$ cat config.mk
export PLATFORM = ihp-sg13g2
export DESIGN_NAME = tcp_tx_arbiter
export DESIGN_NICKNAME = d
export VERILOG_FILES = /design/src/rtl/tcp_tx_arbiter.sv
export SDC_FILE = /design/constraint.sdc
export NUM_CORES = 1
export LEC_CHECK = 0
export BUFFER_PORTS_ARGS = -buffer_cell sg13g2_buf_2
export CAP_MARGIN = 20
export CORE_MARGIN = 20
export CORE_UTILIZATION = 50
export DETAILED_ROUTE_END_ITERATION = 7
export PLACE_DENSITY_LB_ADDON = 0.25
export REMOVE_ABC_BUFFERS = 1
export SLEW_MARGIN = 10
export SYNTH_ARGS = -nofsm -noshare
export SYNTH_HDL_FRONTEND = slang
export SYNTH_SLANG_ARGS = --single-unit
$ cat constraint.sdc
create_clock -name CLK -period 2.95 [get_ports CLK]
set_input_delay 0.295 -clock CLK [delete_from_list [all_inputs] [get_ports CLK]]
set_output_delay 0.295 -clock CLK [all_outputs]
set_load 0.005 [all_outputs]
$ cat src/rtl/tcp_tx_arbiter.sv
// Round-robin arbiter merging N_REQ byte streams onto one TCP TX byte stream.
// Latency: 1 cycle IDLE->BUSY arbitration; accepted beat appears on TX_WR/TX_DATA 1 cycle later.
// Backpressure: REQ_READY drops combinationally on TX_FULL, link down or abort; grant held without timeout.
`timescale 1ns/1ps

module tcp_tx_arbiter #(
  parameter int N_REQ     = 4,
  parameter int MAX_BURST = 256
) (
  input  logic               CLK,
  input  logic               RSTn,
  input  logic               TCP_OPEN,
  input  logic               TCP_RST,
  input  logic               TX_FULL,
  output logic               TX_WR,
  output logic [7:0]         TX_DATA,
  input  logic [N_REQ-1:0]   REQ_VALID,
  input  logic [8*N_REQ-1:0] REQ_DATA,
  input  logic [N_REQ-1:0]   REQ_LAST,
  output logic [N_REQ-1:0]   REQ_READY,
  output logic [N_REQ-1:0]   GRANT,
  output logic [31:0]        TX_BYTES
);

  localparam int IW = $clog2(N_REQ);
  localparam int BW = $clog2(MAX_BURST + 1);

  typedef enum logic {IDLE, BUSY} state_t;

  logic [1:0]       rst_sync;
  logic             rst_n_int;
  state_t           state, state_nx;
  logic [N_REQ-1:0] grant_nx;
  logic [IW-1:0]    grant_idx, grant_idx_nx;
  logic [IW-1:0]    last_served, last_nx;
  logic [BW-1:0]    burst_cnt, burst_nx;
  logic             link_ok;
  logic             accept;
  logic [7:0]       beat_data;
  logic             beat_last;
  logic             rr_found;
  logic [IW-1:0]    rr_pick;
  logic [IW-1:0]    cand_idx;
  int               cand;
  logic             open_d;
  logic [31:0]      tx_bytes_q;

  // Reset asserts immediately but releases only after two clean CLK edges.
  always_ff @(posedge CLK or negedge RSTn) begin
    if (!RSTn) rst_sync <= 2'b00;
    else       rst_sync <= {rst_sync[0], 1'b1};
  end
  assign rst_n_int = rst_sync[1];

  assign link_ok   = TCP_OPEN & ~TCP_RST;
  assign REQ_READY = GRANT & {N_REQ{link_ok & ~TX_FULL}};
  assign accept    = |(REQ_VALID & REQ_READY);
  assign TX_BYTES  = tx_bytes_q;

  // Select the granted requester's byte and last flag (GRANT is one-hot or zero).
  always_comb begin
    beat_data = 8'h00;
    beat_last = 1'b0;
    for (int i = 0; i < N_REQ; i++) begin
      if (GRANT[i]) begin
        beat_data = REQ_DATA[i*8 +: 8];
        beat_last = REQ_LAST[i];
      end
    end
  end

  // Round-robin search starting one past the last-served requester.
  always_comb begin
    rr_found = 1'b0;
    rr_pick  = '0;
    cand     = 0;
    cand_idx = '0;
    for (int k = 1; k <= N_REQ; k++) begin
      cand = int'(last_served) + k;
      if (cand >= N_REQ) cand = cand - N_REQ;
      cand_idx = IW'(cand);
      if (!rr_found && REQ_VALID[cand_idx]) begin
        rr_found = 1'b1;
        rr_pick  = cand_idx;
      end
    end
  end

  // Arbiter state register.
  always_ff @(posedge CLK or negedge rst_n_int) begin
    if (!rst_n_int) begin
      state       <= IDLE;
      GRANT       <= '0;
      grant_idx   <= '0;
      last_served <= IW'(N_REQ - 1);
      burst_cnt   <= '0;
    end else begin
      state       <= state_nx;
      GRANT       <= grant_nx;
      grant_idx   <= grant_idx_nx;
      last_served <= last_nx;
      burst_cnt   <= burst_nx;
    end
  end

  // Next-state: grant on any request, release on last beat, burst limit or link loss.
  always_comb begin
    state_nx     = state;
    grant_nx     = GRANT;
    grant_idx_nx = grant_idx;
    last_nx      = last_served;
    burst_nx     = burst_cnt;
    if (state == IDLE) begin
      grant_nx = '0;
      if (link_ok && rr_found) begin
        state_nx     = BUSY;
        grant_idx_nx = rr_pick;
        grant_nx     = N_REQ'(1) << rr_pick;
        burst_nx     = '0;
      end
    end else begin
      if (!link_ok) begin
        // Abort: the interrupted requester loses its turn and re-competes later.
        state_nx = IDLE;
        grant_nx = '0;
        last_nx  = grant_idx;
      end else if (accept) begin
        burst_nx = burst_cnt + 1'b1;
        if (beat_last || burst_cnt == BW'(MAX_BURST - 1)) begin
          state_nx = IDLE;
          grant_nx = '0;
          last_nx  = grant_idx;
        end
      end
    end
  end

  // Registered TX write path; data holds when no write.
  always_ff @(posedge CLK or negedge rst_n_int) begin
    if (!rst_n_int) begin
      TX_WR   <= 1'b0;
      TX_DATA <= 8'h00;
    end else begin
      TX_WR <= accept;
      if (accept) TX_DATA <= beat_data;
    end
  end

  // Byte counter: cleared on connection open (clear beats a coincident write), wraps naturally.
  always_ff @(posedge CLK or negedge rst_n_int) begin
    if (!rst_n_int) begin
      open_d     <= 1'b0;
      tx_bytes_q <= 32'd0;
    end else begin
      open_d <= TCP_OPEN;
      if (TCP_OPEN && !open_d) tx_bytes_q <= 32'd0;
      else if (TX_WR)          tx_bytes_q <= tx_bytes_q + 32'd1;
    end
  end

endmodule

After elaboration in Yosys (flattened, before gate mapping)
Index checks and enable logic that the tools add are counted.
{"block": "word_totals", "register_bits": 62, "inputBits": 45, "output_inout_bits": 49, "wordCells": 107}
{"block": "classes", "add_sub_neg": 10, "magnitude_cmp": 8, "eq_ne": 7, "n_shift": 1, "n_mux": 47, "n_bitwise": 7, "reduce_logical": 17}
{"operator": "32-bit 2-to-1 mux", "n": 2}
{"operator": "9-bit 2-to-1 mux", "n": 4}
{"operator": "32-bit by 1-bit adder with 32-bit output (second input constant)", "n": 1}
{"operator": "8-bit 2-to-1 mux", "n": 4}
{"operator": "2-bit 2-to-1 mux", "n": 11}
{"operator": "4-bit 2-to-1 mux", "n": 5}
{"operator": "1-bit 2-to-1 mux", "n": 17}
{"operator": "2-bit by 3-bit less-than comparator with 1-bit output (second input constant)", "n": 4}
{"operator": "9-bit by 1-bit adder with 9-bit output (second input constant)", "n": 1}
{"operator": "9-bit by 8-bit equality test with 1-bit output (second input constant)", "n": 1}
{"operator": "3-bit greater-or-equal comparator (second input constant)", "n": 3}
{"operator": "4-bit bitwise AND", "n": 2}
{"operator": "1-bit binary-select mux with 2-bit select", "n": 4}
{"operator": "2-bit by 1-bit != test with 1-bit output (second input constant)", "n": 4}
{"operator": "2-bit by 1-bit subtractor with 2-bit output (second input constant)", "n": 4}
{"operator": "2-bit by 2-bit adder with 3-bit output (second input constant)", "n": 2}
{"operator": "3-bit by 2-bit != test with 1-bit output (second input constant)", "n": 2}
{"operator": "3-bit AND reduction", "n": 2}
{"operator": "1-bit logical AND", "n": 5}
{"operator": "2-bit by 3-bit adder with 4-bit output (second input constant)", "n": 1}
{"operator": "4-bit by 3-bit greater-or-equal comparator with 1-bit output (second input constant)", "n": 1}
{"operator": "1-bit zero test", "n": 4}
{"operator": "2-bit AND reduction", "n": 2}
{"operator": "2-bit nonzero test", "n": 2}
{"operator": "other kinds (6)", "n": 9}

Longest topological paths before layout
Gate-level depths: netlist of the first run.
{"block": "depth", "ltp_word": 18, "ltp_mapped": 8, "depth_no_buf": 6}

Least setup slack after synthesis of the first run
Ideal clock, no wire load.
{"block": "synth_timing", "path_kind": "flip-flop to flip-flop", "startpoint": "register TX_WR", "endpoint": "register tx_bytes_q[26] (netlist: TX_BYTES[26])", "setup_ps": 126, "arrival_time_ps": 1135, "required_time_ps": 2824, "slack_ps": 1689, "path_stages_with_launch": 7, "path_buffers": 1, "period_less_slack_ps": 1261, "path_cell_list": "dfrbpq_1 -> and4_1 -> buf_1 -> and4_1 -> nand4_1 -> or3_1 -> a21oi_1"}
{"block": "synth_between", "elab_chain_len": 1}
{"element": "start, declared", "line": "15", "text": "output logic TX_WR,"}
{"element": "start signal, assigned", "line": "144", "text": "TX_WR <= accept;"}
{"element": "2-bit nonzero test (no line)"}
{"element": "end signal, assigned", "line": "157", "text": "else if (TX_WR) tx_bytes_q <= tx_bytes_q + 32'd1;"}
{"element": "end, declared", "line": "46", "text": "logic [31:0] tx_bytes_q;"}
Every way passes these cells.
A chain may end at the register's enable or synchronous reset.

Final worst setup path of the first run
{"block": "layout_timing", "startpoint": "register tx_bytes_q[11] (netlist: TX_BYTES[11])", "endpoint": "register tx_bytes_q[27] (netlist: TX_BYTES[27])"}
{"block": "layout_between", "elab_chain_len": 3}
{"element": "32-bit by 1-bit adder with 32-bit output", "line": "157"}
{"element": "32-bit 2-to-1 mux", "line": "157"}
{"element": "32-bit 2-to-1 mux", "line": "156", "text": "if (TCP_OPEN && !open_d) tx_bytes_q <= 32'd0;"}
Every way passes these cells. The select of a mux whose other input is x is not followed.

==> flow_results.org, run 1 <==
** Run status
- Outcome :: finished with violations
- The checks that failed: max-fanout violations.

** STA
- Final Hold Vio Count :: 0
- Pins over their slew limit :: 0
- For this run, the top clock speed supported by timing is 673.3 MHz.
- Slew Limit Headroom :: 81.91%
- The max-fanout violation count was 1.
- Setup violations remaining at the end of the flow were counted as 0.
- Setup Total Neg Slack :: 0 ns
- Subtracting the final worst setup slack from the clock period gives 1.485 ns.
- Worst slew pin tran :: 0.4536 ns
- RSZ-0062 raised after global routing :: false
- On the final layout, the worst clock skew is 0.002484 ns.
- The worst path uses 50.35% of the clock period.

** Global routing
- For this run the aggregate overflow at the end of global routing stands at 0.
- Global-route track usage on Metal3 :: 10.64%
- Maximum number of pins on one net before global-route repair :: 17
- Total Routing Usage GR :: 7.578%
- Wire length of the first global-routing pass :: around 19000 um
- Initial antenna violation count :: 0
- Layer carrying the most global-route usage :: Metal2
- Global routing used 20.96% of the available Metal2 tracks.
- The via count of the first global-routing pass is 2841.
- For this run, global-route usage on Metal4 was measured as 0%.

** Detailed routing
- Via count :: about 3000
- Dividing the detail-routed wire length by the instance count gives 25.43 um.
- Detailed-routing iteration count for the pre-antenna-repair pass :: 4
- Wire segments on Metal3 add up to 4836 um in the final route.
- The final layout contains routed wiring with a total length of about 12000 um.
- 1st-iter DRT viols :: 156
- In the final routing, the length of wire on Metal2 measures 7221 um.
- Post-route antenna net violation count :: 0
- Using the TritonRoute via totals, the vias-per-cell ratio works out to 6.241.
- In the detailed route, the total length drawn on Metal4 is 262 um.
- In the routed design, unresolved DRC markers number 0.

** Critical path
- CP arrival :: 1.69 ns
- STA classifies the critical path endpoint as a flop.
- Reg2reg end :: TX_BYTES[27]
- The number of cells on the worst reg-to-reg path is 5.
- The signal on the critical path passes through nand3_1 -> nor4_2 -> nand4_1 -> or3_1 -> a21oi_1.
- The worst setup path is launched from a flop.
- In this run the critical register-to-register path is launched from TX_BYTES[11].
- At the worst endpoint, the required time is 3.15 ns.
- Peak per-stage delay on the critical path :: ~0.33 ns
- Reg2Reg Setup Slack :: 1.46 ns
- Together, buffers and inverters on the worst path number 0.
- Critical-path top delay cell :: nand4_1
- Family with the most delay on the worst path :: simple AND/OR/NAND/NOR gates
- Largest fanout on the critical path :: 7
- The critical path is of the flop to flop type.

** Logic synthesis
- In this run the cell area of the synthesized design comes to 5980 sq um.
- The share of the Yosys chip area taken by registers is between 50% and 60%.
- Simple-gate share of the synthesized area :: 27.37%
- Average instance area after synthesis :: 16.29 sq um
- Synthesis inferred 62 register bits.
- Multiplexer share of the synthesized area :: 1.820%
- Cell taking the most area after synthesis :: dfrbpq_1
- Dominant combinational cell family by area after synthesis :: simple AND/OR/NAND/NOR gates
- Synthesis handed over a netlist of between 300 and 400 instances.
- Compound-cell area share of the yosys netlist :: roughly 10%
- The synthesized netlist devotes 6.068% of its cell area to XOR and XNOR gates.
- Yosys warning count :: 1
- Among all flip-flop cells after synthesis, the most frequent one is dfrbpq_1.
- Main area contributors after synthesis :: dfrbpq_1 (51%), nor2_1 (5.6%), xnor2_1 (4.4%)
- The top cell type by area accounts for 50.79% of the synthesized area.
- Number of library cell types mapped by synthesis :: 29

** Pwr
- The share of total power dissipated in combinational logic is 8.0%.
- Design internal power :: roughly 1.7 mW
- Worst voltage drop across the vdd grid :: around 0.0044 V
- For this design the ratio of total power to cell area is 277.5 nW/um^2.
- Net switching is 16.75% of the power.
- Share of power burned in the clock network :: 31.5%
- Sequential cells burn 60.5% of the power.
- The analysis attributes to cell leakage a power of 301.1 nW.
- Summed over all nets, the switching power comes to 337.8 uW.

** Final layout
- For this run, the post-layout net count is 530.
- Area growth syn-to-layout :: 21.57%
- The post-route netlist has 23.09% of its cells at a drive strength greater than 1.
- ANT cells :: 0
- Count of placed standard cells in the final layout, fillers left out :: 485

** Floorplan
- Starting utilization of the core area :: 51.86%
- Die ar. :: 22310 sq um
- Rows :: 28
- During I/O placement, the number of pins put on the boundary was 94.
- The region available for standard cell placement spans between 10000 and 15000 sq um.
- During tapcell insertion the tool placed 0 well taps.
- The die is 149.4 um wide.
- Height of the chip :: ~150 um

** Worst hold path
- The startpoint identified for the worst hold timing path is TCP_OPEN.
- Along the worst hold path, the cell count comes to 1.
- Endpoint with the worst hold slack :: open_d
- In this run the worst hold path is classified as input pin to flop.

** CTS
- Setup Fix Bufs, Post-CTS :: 0
- The longest clock path from root to sink contains 2 buffers.
- CTS H-Tree Depth :: 4
- For this design, the sink count on the clock tree is 62.
- Hold-fix buffers, CTS :: 0
- Clock-pin transition on the worst setup and hold timing paths :: roughly 0.030 ns
- TritonCTS clock tree :: done
- The cell sitting at the root of the clock tree is a buf_4.
- Insertion delay of the later-clocked pin in the worst-skew pair :: roughly 0.33 ns
- Once the clock tree was built, the resizer swapped 0 gates to a different size.
- TritonCTS Buffers :: 17

** Placed design
- Global placement routability congestion :: ~0.56
- The wire-length estimate of the detail-placed layout is just under 10000 um.
- Placed cells :: between 400 and 500
- The count of buffers added on input and output ports is 93.

** Run
- Across the run, the number of max-cap violations was 0.
## Yosys cell counts (all sizes together) (7+ instances only)
library cell / instances
nand4: 12
nor3: 19
dfrbpq: 62
nand3: 17
xor2: 7
xnor2: 18
nor2: 46
and4: 9
a21oi: 18
buf: 18
nand2: 30
o21ai: 27
inv: 17
a221oi: 8
## metrics by stage
| step | setup WS, ns | instance area, sq um | utilization [%] | hold slack, ns | power [mW] |
|---|---|---|---|---|---|
| 2_1_floorplan | 1.477 | 5850 | - | 0.1836 | 1.310 |
| 3_3_place_gp | 1.413 | 6868 | 59.55 | 0.1875 | 1.387 |
| 3_5_place_dp | 1.343 | 6868 | 59.55 | 0.1891 | 1.392 |
| 4_1_cts | 1.447 | 7270 | 63.04 | 0.06271 | 2.028 |
| 5_1_grt | 1.295 | 7270 | 63.04 | 0.04963 | 2.085 |
| 6_report | 1.465 | 7270 | 63.04 | 0.07042 | 2.017 |
## layout by cell type, fill, tap and decap left out, types with 2 or more instances in the layout
cell type	count
buf_1	24
a221oi_1	8
nor2b_1	6
nand3b_1	6
or2_1	3
dfrbpq_1	62
inv_1	19
a22oi_1	5
nor2_1	46
o21ai_1	27
and2_1	6
and4_1	9
nand2b_1	6
nor4_1	5
nand3_1	17
mux2_1	6
or4_1	2
xnor2_1	18
or3_1	5
buf_2	93
xor2_1	7
nand2_1	30
nand4_1	12
and3_1	4
buf_8	16
a21o_1	2
nor3_1	19
a21oi_1	18
## logic make-up after synthesis
| logic type | count (synthesis) |
|---|---|
| muxes | 6 |
| DFF | 62 |
| other | 1 |
| AOI/OAI and AO/OA | 60 |
| xor gates and xnor gates | 25 |
| and+or+nand+nor | 178 |
| buffers and inverters | 35 |
## worst max-delay path by stage
stage	cells after the start	start	slack, ns	end
floorplan	5	TCP_RST	1.48	state
global placement	7	TCP_RST	1.41	burst_cnt[8]
detailed placement	8	TCP_RST	1.34	TX_DATA[7]
CTS	5	TX_BYTES[11]	1.45	TX_BYTES[26]
global route	5	TX_BYTES[11]	1.29	TX_BYTES[27]
finish	5	TX_BYTES[11]	1.46	TX_BYTES[27]
## layout make-up
type                            instances  area [sq um]
Multi-Input combinational cell        269          2713
Clock buffer                           17         391.9
Fill cell                             630          4262
Inverter                               17         92.53
Sequential cell                        62          3037
Clock inverter                          2         10.89
Tie cell                                1         7.258
Timing Repair Buffer                  117          1018
## flip-flops by register name, summed over array words and instances, names as in the netlist
signal and count:
TX_BYTES 32, burst_cnt 9, TX_DATA 8, GRANT 4, grant_idx 2, last_served 2, rst_sync 2, TX_WR 1
open_d 1, state 1
## power by group through the flow
stage / combinational, mW / clock, mW / sequential, mW
final: 0.161 / 0.636 / 1.22
after global routing: 0.177 / 0.685 / 1.22
after CTS: 0.161 / 0.646 / 1.22
after detailed placement: 0.161 / 0 / 1.23
after floorplan: 0.0739 / 0 / 1.24
after global placement: 0.156 / 0 / 1.23
## layer usage
| metal | part of all wire [%] | up-vias |
|---|---|---|
| Metal1 | - | 1566 |
| Metal2 | 59 | 1392 |
| Metal3 | 39 | 67 |
| Metal4 | 2.1 | 2 |
| Metal5 | 0.11 | - |
No activity file was read; power rests on OpenSTA's default activity.
==> run 2: changes to the inputs <==
--- a/config.mk
+++ b/config.mk
@@ -8,7 +8,7 @@
 export BUFFER_PORTS_ARGS = -buffer_cell sg13g2_buf_2
 export CAP_MARGIN = 20
 export CORE_MARGIN = 20
-export CORE_UTILIZATION = 50
+export CORE_UTILIZATION = 49
 export DETAILED_ROUTE_END_ITERATION = 7
 export PLACE_DENSITY_LB_ADDON = 0.25
 export REMOVE_ABC_BUFFERS = 1
==> constraint.sdc (replaced) <==
create_clock -name CLK -period 1.2 [get_ports CLK]
set_input_delay 0.12 -clock CLK [delete_from_list [all_inputs] [get_ports CLK]]
set_output_delay 0.12 -clock CLK [all_outputs]
set_load 0.005 [all_outputs]
==> flow_results.org, run 2 (same netlist as run 1, synthesis figures left out) <==
** Run status
- Outcome :: finished with violations
- The final reports fail on max-fanout violations.

** STA
- Pins over their slew limit :: 0 (unchanged)
- The minimum clock period after layout came to 1.182 ns (-0.3033 ns).
- Worst slew pin tran :: 0.3496 ns (-0.1040 ns)
- Setup repair after global routing could not meet its margin everywhere.
- The worst clock skew was 0.005328 ns (+0.002843 ns).
- Final Hold Vio Count :: 0 (unchanged)
- The post-route fraction of the period consumed by the critical path is 98.49% (+48 points).
- Hold slack final :: 0.02335 ns (-0.04706 ns)
- Setup Total Neg Slack :: 0 ns (unchanged)
- The worst slew margin relative to its limit came to 86.06% (+4.1 points).
- The count of final setup violators was 0 (unchanged).
- The top achievable clock speed is 846.1 MHz (+26%).
- The max-fanout violation count was 1 (unchanged).

** Floorplan
- Starting utilization of the core area :: 51.40% (-0.45 points)
- Rows :: 28 (unchanged)
- Die width :: 150.5 um (+0.74%)
- The overall die area was 22640 sq um (+1.5%).
- The total core area was 11630 sq um (+0.88%).
- The number of tapcells came to 0 (unchanged).
- Top Ports :: 94 (unchanged)
- Height of the chip :: 150.5 um (+0.74%)

** Global routing
- Initial antenna violation count :: 0 (unchanged)
- Wire length of the first global-routing pass :: 19780 um (+5.9%)
- The maximum number of pins on one net before global-route repair was 17 (unchanged).
- The via count of the first global-routing pass is 3197 (+13%).
- The global-route usage over all layers came to 7.751% (+0.17 points).
- Final global-route overflow total :: 0 (unchanged)

** Detailed routing
- The residual antenna-violating net count after detailed routing came to 0 (unchanged).
- Via count :: 3188 (+5.3%)
- Detailed-routing iteration count for the pre-antenna-repair pass :: 4 (unchanged)
- Detailed-route wire length per cell :: 23.80 um (-6.4%)
- The Metal3 wire length came to 5179 um (+7.1%).
- Via density per instance :: 5.904 (-5.4%)
- Metal2 wire length :: 7355 um (+1.9%)
- The total routed wirelength is 12850 um (+4.2%).
- 1st-iter DRT viols :: 198 (+27%)
- The detailed-route DRC error count is 0 (unchanged).
- Metal4 layer wire length in the routed design :: 314 um (+20%)

** Placed design
- The weighted congestion at the end of routability-driven global placement was 0.5673 (+0.93%).
- Port bufs :: 93 (unchanged)
- Placed wire-length estimate after detailed placement :: 10150 um (+3.2%)

** Final layout
- ANT cells :: 0 (unchanged)
- The library cell used most frequently in the layout, excluding fill and tap cells, is buf_2.
- The library cells used most frequently in the layout, excluding fill and tap cells, are buf_2 (107), dfrbpq_1 (61), buf_1 (59).
- The number of flip-flops under the largest register name was 32 (unchanged).
- Area growth syn-to-layout :: 30.89%
- Filler instances :: 574 (-8.9%)
- # nets final :: 585 (+10%)
- Fraction of layout cells with a size suffix above 1 :: 25.93% (+2.8 points)

** Critical path
- STA classifies the critical path startpoint as a flop.
- CP arrival :: 1.38 ns (-0.31 ns)
- The worst setup path is captured at a flop.
- Worst endpoint required time :: 1.40 ns (-1.75 ns)
- The worst setup path is of the flop to flop kind.
- Critical-path top delay cell :: and4_2
- Peak per-stage delay on the critical path :: 0.23 ns (-0.10 ns)
- The largest driver fanout on the critical path is 5 (-2).
- The critical path goes through and4_2 -> and4_1 -> nand4_1 -> buf_2 -> or3_1 -> a21oi_2.

** Pwr
- Sequential cell fraction of total power :: 60.2% (-0.3 points)
- The switching share of total power was 16.52% (-0.23 points).
- The power per cell area is 635.0 nW/um^2 (+130%).
- Share of power burned in the clock network :: 31.4% (about the same)
- Switching power total :: 821.2 uW (+140%)
- The reported leakage power is 284.3 nW (-5.6%).
- The internal power component is 4.149 mW (+150%).
- The combinational group share of total power came to 8.4% (+0.4 points).
- Worst voltage drop across the vdd grid :: 0.006919 V (+58%)

** CTS
- Clock tree root driver cell :: buf_4
- The number of buffers created by CTS came to 17 (unchanged).
- The clock slew seen by the registers of the worst setup and hold paths was 0.03 ns (about the same).
- The number of sinks driven by the clock tree was 62 (unchanged).
- Max Buffers Root-to-Sink :: 2 (unchanged)
- The maximum level of the CTS H-tree is 4 (unchanged).
- The clock network latency to the later pin of the worst-skew pair came to 0.33 ns (about the same).
- TritonCTS clock tree :: done

** Worst hold path
- In this run the worst hold path is classified as input pin to flop.

** Run
- The number of maximum-capacitance constraint violations came to 0 (unchanged).
run 2: final cells by class:
cell class	instances	area (sq um)	area share (%)
Clock inverter	2	10.89	0.1391
Tie cell	1	7.258	0.09272
Inverter	17	92.53	1.182
Sequential cell	62	3039	38.83
Multi-Input combinational cell	269	2789	35.63
Clock buffer	17	391.9	5.007
Timing Repair Buffer	172	1497	19.12
run 2: repair_timing:
item                                    4_1_cts  5_1_grt
endpoints found under the setup margin        4       23
hold buffers                                  5        1
pin swaps                                     1       15
gates resized for setup                       1       18
setup buffers                                 1        1
endpoints found under the hold margin         6        1
run 2: per-stage QoR:
step / worst slack (ns) / power, mW / instance area, sq um / util (%) / cells
floorplan: -0.2002 / 3.220 / 5850 / - / 349
global placement: -0.008074 / 3.412 / 7225 / 62.10 / 513
detailed placement: -0.01508 / 3.422 / 7225 / 62.10 / 513
CTS: 0.004948 / 5.003 / 7718 / 66.34 / 538
global route: -0.05343 / 5.145 / 7827 / 67.28 / 540
finish: 0.01807 / 4.971 / 7827 / 67.28 / 540
run 2: power groups by stage:
stage | clock, mW | sequential [mW] | combinational (mW)
CTS | 1.60 | 2.99 | 0.413
global placement | 0 | 3.02 | 0.394
finish | 1.56 | 2.99 | 0.418
detailed placement | 0 | 3.02 | 0.400
global route | 1.68 | 3.00 | 0.461
floorplan | 0 | 3.04 | 0.182
run 2: per-layer routing:
layer	global-route usage, %	up-vias	part of all wire [%]
Metal2	20.43	1426	57
Metal1	-	1676	-
Metal5	0	-	0.016
Metal3	11.62	84	40
Metal4	0	2	2.4
run 2: worst max-delay path, delay by kind of cell, from the launching register on:
kind / cells / cell delay [ns]
compound gates: 1 / 0.07
buf+inv: 1 / 0.13
flops: 1 / 0.19
simple gates: 4 / 0.68
run 2: worst paths after layout:
kind | start | endpoint | slack (ns) | cells after the start
min in group asynchronous | RSTn | rst_sync[1] | 0.32 | 2
worst max register to register | TX_WR | TX_BYTES[27] | 0.02 | 6
worst max-delay path | TX_WR | TX_BYTES[27] | 0.02 | 6
worst min-delay path | REQ_DATA[25] | TX_DATA[1] | 0.02 | 3
worst min register to register | rst_sync[0] | rst_sync[1] | 0.20 | 0
max in group asynchronous | rst_sync[1] | TX_BYTES[13] | 0.44 | 2
==> run 3: changes to the inputs <==
--- a/config.mk
+++ b/config.mk
@@ -7,7 +7,6 @@
 export LEC_CHECK = 0
 export BUFFER_PORTS_ARGS = -buffer_cell sg13g2_buf_2
 export CAP_MARGIN = 20
-export CORE_MARGIN = 20
 export CORE_UTILIZATION = 49
 export DETAILED_ROUTE_END_ITERATION = 7
 export PLACE_DENSITY_LB_ADDON = 0.25
==> flow_results.org, run 3 (same netlist as run 1, synthesis figures left out) <==
** Run status
- The run finished, with violations left.
- The final reports fail on max-fanout violations.

** Final layout
- The number of antenna cells inserted is 0 (unchanged).
- The number of nets in the layout is 599 (+2.4%).
- The number of flip-flops under the largest register name was 32 (unchanged).
- The number of filler instances in the final layout came to 548 (-4.5%).
- Relative to the synthesized area, the layout overhead comes to 33.34%.
- The top cell types in the final layout, fill and taps aside, are buf_2 (111), buf_1 (66), dfrbpq_1 (61).
- Leaving out fill and tap cells, the most frequent cell in the layout is buf_2.
- The layout cell share with drive strength beyond 1 was 26.53% (+0.61 points).
- Count of placed standard cells in the final layout, fillers left out :: 554 (+2.6%)

** Critical path
- Worst endpoint required time :: 1.41 ns (about the same)
- Largest fanout on the critical path :: 5 (unchanged)
- By startpoint and endpoint, the worst setup path is classified as flop to flop.
- STA classifies the critical path endpoint as a flop.
- The worst setup path is launched from a flop.
- The arrival time at the worst endpoint came to 1.39 ns (about the same).

** Detailed routing
- The violation count after the first detailed-route iteration came to 182 (-8.1%).
- The total routed wirelength is 12710 um (-1.1%).
- DRC Markers :: 0 (unchanged)
- The residual antenna-violating net count after detailed routing was 0 (unchanged).
- The total vias in the final route came to 3216 (+0.88%).
- Detailed-route wire length per cell :: 22.94 um (-3.6%)
- The vias per cell is 5.805 (-1.7%).
- The first-pass iteration count of the detailed router is 4 (unchanged).

** CTS
- Clock tree root driver cell :: buf_4
- Clock-pin transition on the worst setup and hold timing paths :: 0.03 ns (about the same)
- Clock net sink count :: 62 (unchanged)
- Insertion delay of the later-clocked pin in the worst-skew pair :: 0.33 ns (about the same)
- The number of buffers created by CTS came to 17 (unchanged).
- The number of buffers on the longest clock path was 2 (unchanged).
- The maximum level of the CTS H-tree came to 4 (unchanged).
- TritonCTS clock tree :: done

** Global routing
- The global-route usage over all layers was 8.148% (+0.40 points).
- The global-route wire length before repair was 19580 um (-0.98%).
- The initial antenna violation count is 0 (unchanged).
- The maximum number of pins on one net before global-route repair was 17 (unchanged).
- The sum of overflow across all layers after global routing was 0 (unchanged).
- Vias in the first global route :: 3091 (-3.3%)

** Run
- The number of maximum-capacitance constraint violations came to 0 (unchanged).

** Floorplan
- Starting utilization of the core area :: 51.40% (unchanged)
- The chip height was 145.5 um (-3.3%).
- The number of tapcells came to 0 (unchanged).
- The overall die area was 21160 sq um (-6.5%).
- Rows :: 28 (unchanged)
- The horizontal extent of the die came to 145.5 um (-3.3%).
- The number of top-level pins was 94 (unchanged).
- Core area :: 11630 sq um (unchanged)

** STA
- Skew final :: 0.005815 ns (+0.0004875 ns)
- The top achievable clock speed is 841.1 MHz (-0.58%).
- The total count of hold-check failures in the final report is 0 (unchanged).
- The count of final setup violators came to 0 (unchanged).
- The worst slew margin relative to its limit was 88.27% (+2.2 points).
- Worst slew pin tran :: 0.2940 ns (-0.05556 ns)
- Period Utilization, post-route :: 99.07% (+0.58 points)
- Setup repair after global routing could not meet its margin everywhere.
- Minimum clock period :: 1.189 ns (+0.006927 ns)
- The max-fanout violation count came to 1 (unchanged).
- Hold slack final :: 0.01524 ns (-0.008111 ns)
- Pins over their slew limit :: 0 (unchanged)
- Setup slack after layout :: 0.01114 ns (-0.006927 ns)

** Pwr
- Switching fraction of total power :: 16.37% (-0.15 points)
- Worst voltage drop across the vdd grid :: 0.008420 V (+22%)
- Design internal power :: 4.159 mW (+0.23%)
- The clock group share of total power was 31.2% (-0.2 points).
- The power per cell area is 623.7 nW/um^2 (-1.8%).
- The combinational group share of total power was 8.5% (about the same).
- Switching power total :: 814.4 uW (-0.83%)
- Sequential cell fraction of total power :: 60.3% (about the same)
- The reported leakage power is 281.2 nW (-1.1%).

** Placed design
- Pre-CTS setup slack :: -0.02482 ns (-0.009740 ns)
- The half-perimeter wire length after placement is 9970 um (-1.8%).
- Port bufs :: 93 (unchanged)
- Placed cells :: 512 (-0.19%)
- The weighted congestion at the end of routability-driven global placement is 0.5503 (-3.0%).

** Worst hold path
- Path type of the worst min-delay path :: input pin to flop
[run 3: worst paths after layout]
kind,startpoint,end,slack (ns),depth (start not counted)
max reg2reg,TX_WR,TX_BYTES[26],0.01,6
min,REQ_DATA[25],TX_DATA[1],0.02,3
max,TX_WR,TX_BYTES[26],0.01,6
max in group asynchronous,rst_sync[1],grant_idx[0],0.40,2
min in group asynchronous,RSTn,rst_sync[0],0.33,2
min reg2reg,rst_sync[0],rst_sync[1],0.20,0
[run 3: routing by layer]
metal	GRT usage (%)	routed length, um	share of wire, %	vias to the layer above
Metal2	21.65	7211	57	1422
Metal1	-	-	-	1704
Metal3	12.14	5130	40	90
Metal4	0	364	2.9	0
Metal5	0	0	0	-
[run 3: what timing repair did]
item                                   CTS  global route
endpoints found under the hold margin    4             3
pin swaps                                1            17
setup buffers                            0            17
setup endpoints to repair                3            25
hold buffers                             3             3
gates resized for setup                  6            20
[run 3: stage by stage]
stage / util [%] / setup TNS [ns] / instance area (sq um) / total power [mW]
floorplan: - / -13.24 / 5850 / 3.220
global placement: 62.31 / 0 / 7249 / 3.412
detailed placement: 62.31 / -0.03395 / 7249 / 3.426
CTS: 66.28 / 0 / 7711 / 4.997
global route: 68.54 / -0.3284 / 7974 / 5.151
finish: 68.54 / 0 / 7974 / 4.973
[run 3: area by class of cell]
cell class	instances	area, sq um	area share (%)
repair buffers	186	1646	20.64
tie cells	1	7.258	0.09101
multi-input cells	269	2787	34.95
inverters	17	92.53	1.160
clock buffers	17	391.9	4.915
clock inverters	2	10.89	0.1365
flip-flops and latches	62	3039	38.11
[run 3: worst max-delay path, stage by stage (launching register included)]
cell      delay [ns]
dfrbpq_1        0.18
and4_2          0.21
and4_2          0.22
nand4_1         0.09
buf_2           0.12
o21ai_1         0.15
a21oi_2         0.09
[run 3: power by group through the flow]
| stage | registers, mW | clock network, mW | logic (mW) |
|---|---|---|---|
| final | 3.00 | 1.55 | 0.424 |
| after global routing | 3.01 | 1.68 | 0.468 |
| after detailed placement | 3.02 | 0 | 0.405 |
| after global placement | 3.02 | 0 | 0.394 |
| after CTS | 3.00 | 1.59 | 0.412 |
| after floorplan | 3.04 | 0 | 0.182 |
